===== src/rtl/sram_client_arbiter.sv =====
// Two-client round-robin arbiter in front of a single-port SRAM macro.
// One transaction in flight: accept, issue, wait read latency, respond.
module sram_client_arbiter #(
  parameter int DATA_WIDTH   = 16,
  parameter int ADDR_WIDTH   = 9,
  parameter int READ_LATENCY = 1
) (
  input  logic                  CLK,
  input  logic                  ASYNCRESET,
  input  logic                  req0_valid,
  output logic                  req0_ready,
  input  logic                  req0_write,
  input  logic [ADDR_WIDTH-1:0] req0_addr,
  input  logic [DATA_WIDTH-1:0] req0_wdata,
  output logic                  rsp0_valid,
  input  logic                  rsp0_ready,
  output logic [DATA_WIDTH-1:0] rsp0_rdata,
  input  logic                  req1_valid,
  output logic                  req1_ready,
  input  logic                  req1_write,
  input  logic [ADDR_WIDTH-1:0] req1_addr,
  input  logic [DATA_WIDTH-1:0] req1_wdata,
  output logic                  rsp1_valid,
  input  logic                  rsp1_ready,
  output logic [DATA_WIDTH-1:0] rsp1_rdata,
  output logic                  mem_cen,
  output logic                  mem_wen,
  output logic [ADDR_WIDTH-1:0] mem_addr,
  output logic [DATA_WIDTH-1:0] mem_wdata,
  input  logic [DATA_WIDTH-1:0] mem_rdata,
  output logic                  owner,
  output logic                  busy
);

  localparam int CW = (READ_LATENCY < 2) ? 1 : $clog2(READ_LATENCY + 1);

  typedef enum logic [1:0] {
    IDLE  = 2'd0,
    ISSUE = 2'd1,
    RWAIT = 2'd2,
    RESP  = 2'd3
  } state_e;

  state_e                state_q, state_d;
  logic                  ptr_q, ptr_d;
  logic                  owner_q, owner_d;
  logic                  wr_q, wr_d;
  logic [ADDR_WIDTH-1:0] addr_q, addr_d;
  logic [DATA_WIDTH-1:0] wdata_q, wdata_d;
  logic [DATA_WIDTH-1:0] rdata_q, rdata_d;
  logic [CW-1:0]         cnt_q, cnt_d;

  logic grant;
  logic acc0;
  logic acc1;
  logic rsp_hs;

  // Ready is combinational but masked while reset holds the outputs low.
  always_comb begin
    grant  = (req0_valid && req1_valid) ? ptr_q : req1_valid;
    acc0   = (state_q == IDLE) && !ASYNCRESET && req0_valid && !grant;
    acc1   = (state_q == IDLE) && !ASYNCRESET && req1_valid && grant;
    rsp_hs = (state_q == RESP) && (owner_q ? rsp1_ready : rsp0_ready);
  end

  always_comb begin
    state_d = state_q;
    ptr_d   = ptr_q;
    owner_d = owner_q;
    wr_d    = wr_q;
    addr_d  = addr_q;
    wdata_d = wdata_q;
    rdata_d = rdata_q;
    cnt_d   = cnt_q;
    unique case (state_q)
      IDLE: begin
        if (acc0 || acc1) begin
          owner_d = acc1;
          wr_d    = acc1 ? req1_write : req0_write;
          addr_d  = acc1 ? req1_addr  : req0_addr;
          wdata_d = acc1 ? req1_wdata : req0_wdata;
          state_d = ISSUE;
        end
      end
      ISSUE: begin
        if (wr_q) begin
          rdata_d = '0;
          state_d = RESP;
        end else begin
          cnt_d   = CW'(READ_LATENCY);
          state_d = RWAIT;
        end
      end
      RWAIT: begin
        cnt_d = cnt_q - CW'(1);
        if (cnt_q == CW'(1)) begin
          rdata_d = mem_rdata;
          state_d = RESP;
        end
      end
      RESP: begin
        if (rsp_hs) begin
          ptr_d   = ~owner_q;
          state_d = IDLE;
        end
      end
      default: state_d = IDLE;
    endcase
  end

  always_ff @(posedge CLK or posedge ASYNCRESET) begin
    if (ASYNCRESET) begin
      state_q <= IDLE;
      ptr_q   <= 1'b0;
      owner_q <= 1'b0;
      wr_q    <= 1'b0;
      addr_q  <= '0;
      wdata_q <= '0;
      rdata_q <= '0;
      cnt_q   <= '0;
    end else begin
      state_q <= state_d;
      ptr_q   <= ptr_d;
      owner_q <= owner_d;
      wr_q    <= wr_d;
      addr_q  <= addr_d;
      wdata_q <= wdata_d;
      rdata_q <= rdata_d;
      cnt_q   <= cnt_d;
    end
  end

  always_comb begin
    req0_ready = acc0;
    req1_ready = acc1;
    mem_cen    = (state_q == ISSUE);
    mem_wen    = (state_q == ISSUE) && wr_q;
    mem_addr   = addr_q;
    mem_wdata  = wdata_q;
    rsp0_valid = (state_q == RESP) && !owner_q;
    rsp1_valid = (state_q == RESP) && owner_q;
    rsp0_rdata = rsp0_valid ? rdata_q : '0;
    rsp1_rdata = rsp1_valid ? rdata_q : '0;
    owner      = owner_q;
    busy       = (state_q != IDLE);
  end

endmodule


===== config.mk =====
export PLATFORM = ihp-sg13g2
export DESIGN_NAME = sram_client_arbiter
export DESIGN_NICKNAME = d
export VERILOG_FILES = /design/src/rtl/sram_client_arbiter.sv
export SDC_FILE = /design/constraint.sdc
export NUM_CORES = 1
export LEC_CHECK = 0
export ABC_AREA = 1
export BUFFER_PORTS_ARGS = -buffer_cell sg13g2_buf_4
export CAP_MARGIN = 25
export CORE_ASPECT_RATIO = 0.9
export CORE_UTILIZATION = 39
export CTS_CLUSTER_DIAMETER = 200
export DETAILED_ROUTE_END_ITERATION = 8
export GPL_ROUTABILITY_DRIVEN = 0
export PLACE_DENSITY_LB_ADDON = 0.12
export SLEW_MARGIN = 20
export SYNTH_ARGS = -nofsm -noshare
export SYNTH_HDL_FRONTEND = slang
export SYNTH_SLANG_ARGS = --single-unit

===== constraint.sdc =====
create_clock -name CLK -period 3.4 [get_ports CLK]
set_input_delay 0.34 -clock CLK [delete_from_list [all_inputs] [get_ports CLK]]
set_output_delay 0.34 -clock CLK [all_outputs]
set_load 0.005 [all_outputs]

==> flow_summary.toml <==
[clocking]
clk_latency_ps = 230
cts_inserted_buffers = 9
cts_buffer_depth = 2
htreeDepth = 3
cts_resized = 0
cts.clk_slew.worst_paths_ps = 50
cts_sinks = 47
clockRootBuffer = "buf_4"
holdBufCountCts = 0
cts_tree = "done"
postCtsSetupBuffers = 0

[drt]
first_iter_violations = 127
drc = 0
finalWirelength_mm = 11.54
ant_nets = 0
vias = 2383
via_per_inst = 5.249
wire_per_inst_um = 25.43
drt_pass1_iterations = 4

[outcome]
status = "complete, no violations"

[timing]
fin_crit_sh = 0.4910
slew_headroom = 0.8881
hold_violations = 0
drv_fanout = 0
setup_slack_ps = 1731
fmax_mhz = 599.0
setup_violations = 0
drv_slew = 0
fin_setup_tns_ps = 0
min_period_ps = 1669
worstMarginPinSlew_ps = 280.6
skew_ps = 4.252
rsz0062_at_grt = "no"

[placed_design]
dpl-instance-area_um2 = 6349
place_inst = 444
pre_cts_slack_ps = 1820
port_buffers = 138
dp_hpwl_mm = 9.785

[power_and_ir_drop]
ir_drop_uv = 4110
p_total_mw = 2.107
powerDensity_nw_per_um2 = 324.9
p_leak_nw = 320.0

[grt]
antenna_found_initial = 0
grt_overflow = 0
grt_pass1_vias = 2580
grt_first_pass_wirelength_mm = 17.79
grt_max_degree = 9
grt.total_usage = 0.08160

[synth]
synth_fp_nets = 365
yosys_warnings = 1
ys_ff_latch = 47
synthDistinctLibCells = 19
syn_area_per_cell_um2 = 14.83
syn_inst = 291
synth_area_um2 = 4315
seq_area_frac_synth = 0.5336

[critical_path]
worstPathArrival_ps = 1330
worstReg2RegStart = "state_q[0]"
worst-path-max-fanout = 8
required_ps = 3060
r2r-end = "mem_addr[8]"
crit_path_start_kind = "flip-flop"
cp-end-kind = "output port"
rr_worst_depth = 7
r2r_slack_ps = 1910
crit_type = "flip-flop to output port"

[finish]
syn2layout_area_growth_pct = 50.29
final_cells = 454
drive_gt1_frac = 0.3458
final_area_um2 = 6485
fillers = 607
final_nets = 529
antenna-diode-count = 0

[die]
num_io_pins = 139
n_tap_cell = 0
coreArea_um2 = 10850
die_w_um = 145.9
rows = 26
die_h_um = 134.8
dieArea_um2 = 19660
start_util = 0.3977

[hold_path]
hold_depth = 3
min_from = "mem_rdata[6]"
hold_class = "input port to flip-flop"
min_to = "rdata_q[6]"

[job]
cap_violations = 0
[synthesized netlist by cell type, drive strengths merged]
cell type | number | area (µm²)
dfrbpq | 47 | 2302
a21oi | 30 | 272.2
nor2b | 2 | 21.77
inv | 29 | 165.1
nor3 | 2 | 25.40
nor2 | 63 | 460.9
o21ai | 45 | 408.2
nand2 | 39 | 301.2
buf | 16 | 194.1
nand3 | 18 | 163.3
[logic make-up after synthesis]
group           Yosys count  synth area share
compound gates           75            0.1577
buf+inv                  45           0.08326
flops                    47            0.5336
simple gates            124            0.2254
[sequential cells by signal, indices dropped and copies added, names as in the netlist]
register   cells
mem_wdata     16
rdata_q       16
mem_addr       9
state_q        2
cnt_q          1
owner          1
ptr_q          1
wr_q           1
[critical path, cell delays in order, from the launching register on]
cell and delay [ps]:
dfrbpq_1 260, nand2_1 120, nor2_1 130, inv_1 90, buf_1 150, buf_1 160, nor2_1 90, buf_4 110
[through the flow]
step	hold slack (ps)	utilization
final	272.9	0.5977
after global routing	255.1	0.5977
after CTS	262.9	0.5977
after floorplan	267.9	-
after global placement	284.7	0.5851
after detailed placement	295.4	0.5851
[layer usage]
layer,wire length (µm),share of wire,vias to the layer above,GRT usage
Metal5,0,0,-,0
Metal4,206,0.018,0,0.001948
Metal3,4641,0.40,34,0.1158
Metal2,6696,0.58,1044,0.2245
Metal1,-,-,1305,-
[report_power, final]
group / total [mW] / switching, mW / internal, mW
sequential: 1.16 / 0.0830 / 1.07
combinational: 0.737 / 0.358 / 0.378
clock: 0.214 / 0.116 / 0.0982
[final cells by class]
class | instances | area (µm²) | share of cell area
inverters | 29 | 165.1 | 0.02546
multi-input cells | 199 | 1653 | 0.2549
clock inverters | 1 | 5.443 | 0.0008394
repair buffers | 169 | 2228 | 0.3436
clock buffers | 9 | 130.6 | 0.02015
flip-flops and latches | 47 | 2302 | 0.3551
[layout by cell type (no fill, tap or decap)]
cell | synthesis | layout
buf_4 | 4 | 147
nor2_1 | 62 | 62
dfrbpq_1 | 47 | 47
o21ai_1 | 45 | 45
nand2_1 | 34 | 34
buf_1 | 1 | 31
a21oi_1 | 30 | 30
inv_1 | 27 | 28
nand3_1 | 18 | 18
nand2_2 | 5 | 5
nor2b_2 | 1 | 1
inv_2 | 1 | 1
nor2_2 | 1 | 1
nor3_2 | 1 | 1
inv_4 | 1 | 1
nor2b_1 | 1 | 1
nor3_1 | 1 | 1
[how the worst max path moves through the flow]
stage	depth (start not counted)	startpoint	to	slack, ps
after floorplan	1	ASYNCRESET	cnt_q	2030
after global placement	8	ASYNCRESET	mem_wdata[15]	1820
after global routing	7	state_q[0]	rsp0_rdata[5]	1540
after CTS	7	state_q[0]	rsp0_rdata[5]	1700
final	7	state_q[0]	rsp0_rdata[5]	1730
after detailed placement	8	ASYNCRESET	mem_addr[8]	1820
Power figures use the tool's default switching activity.
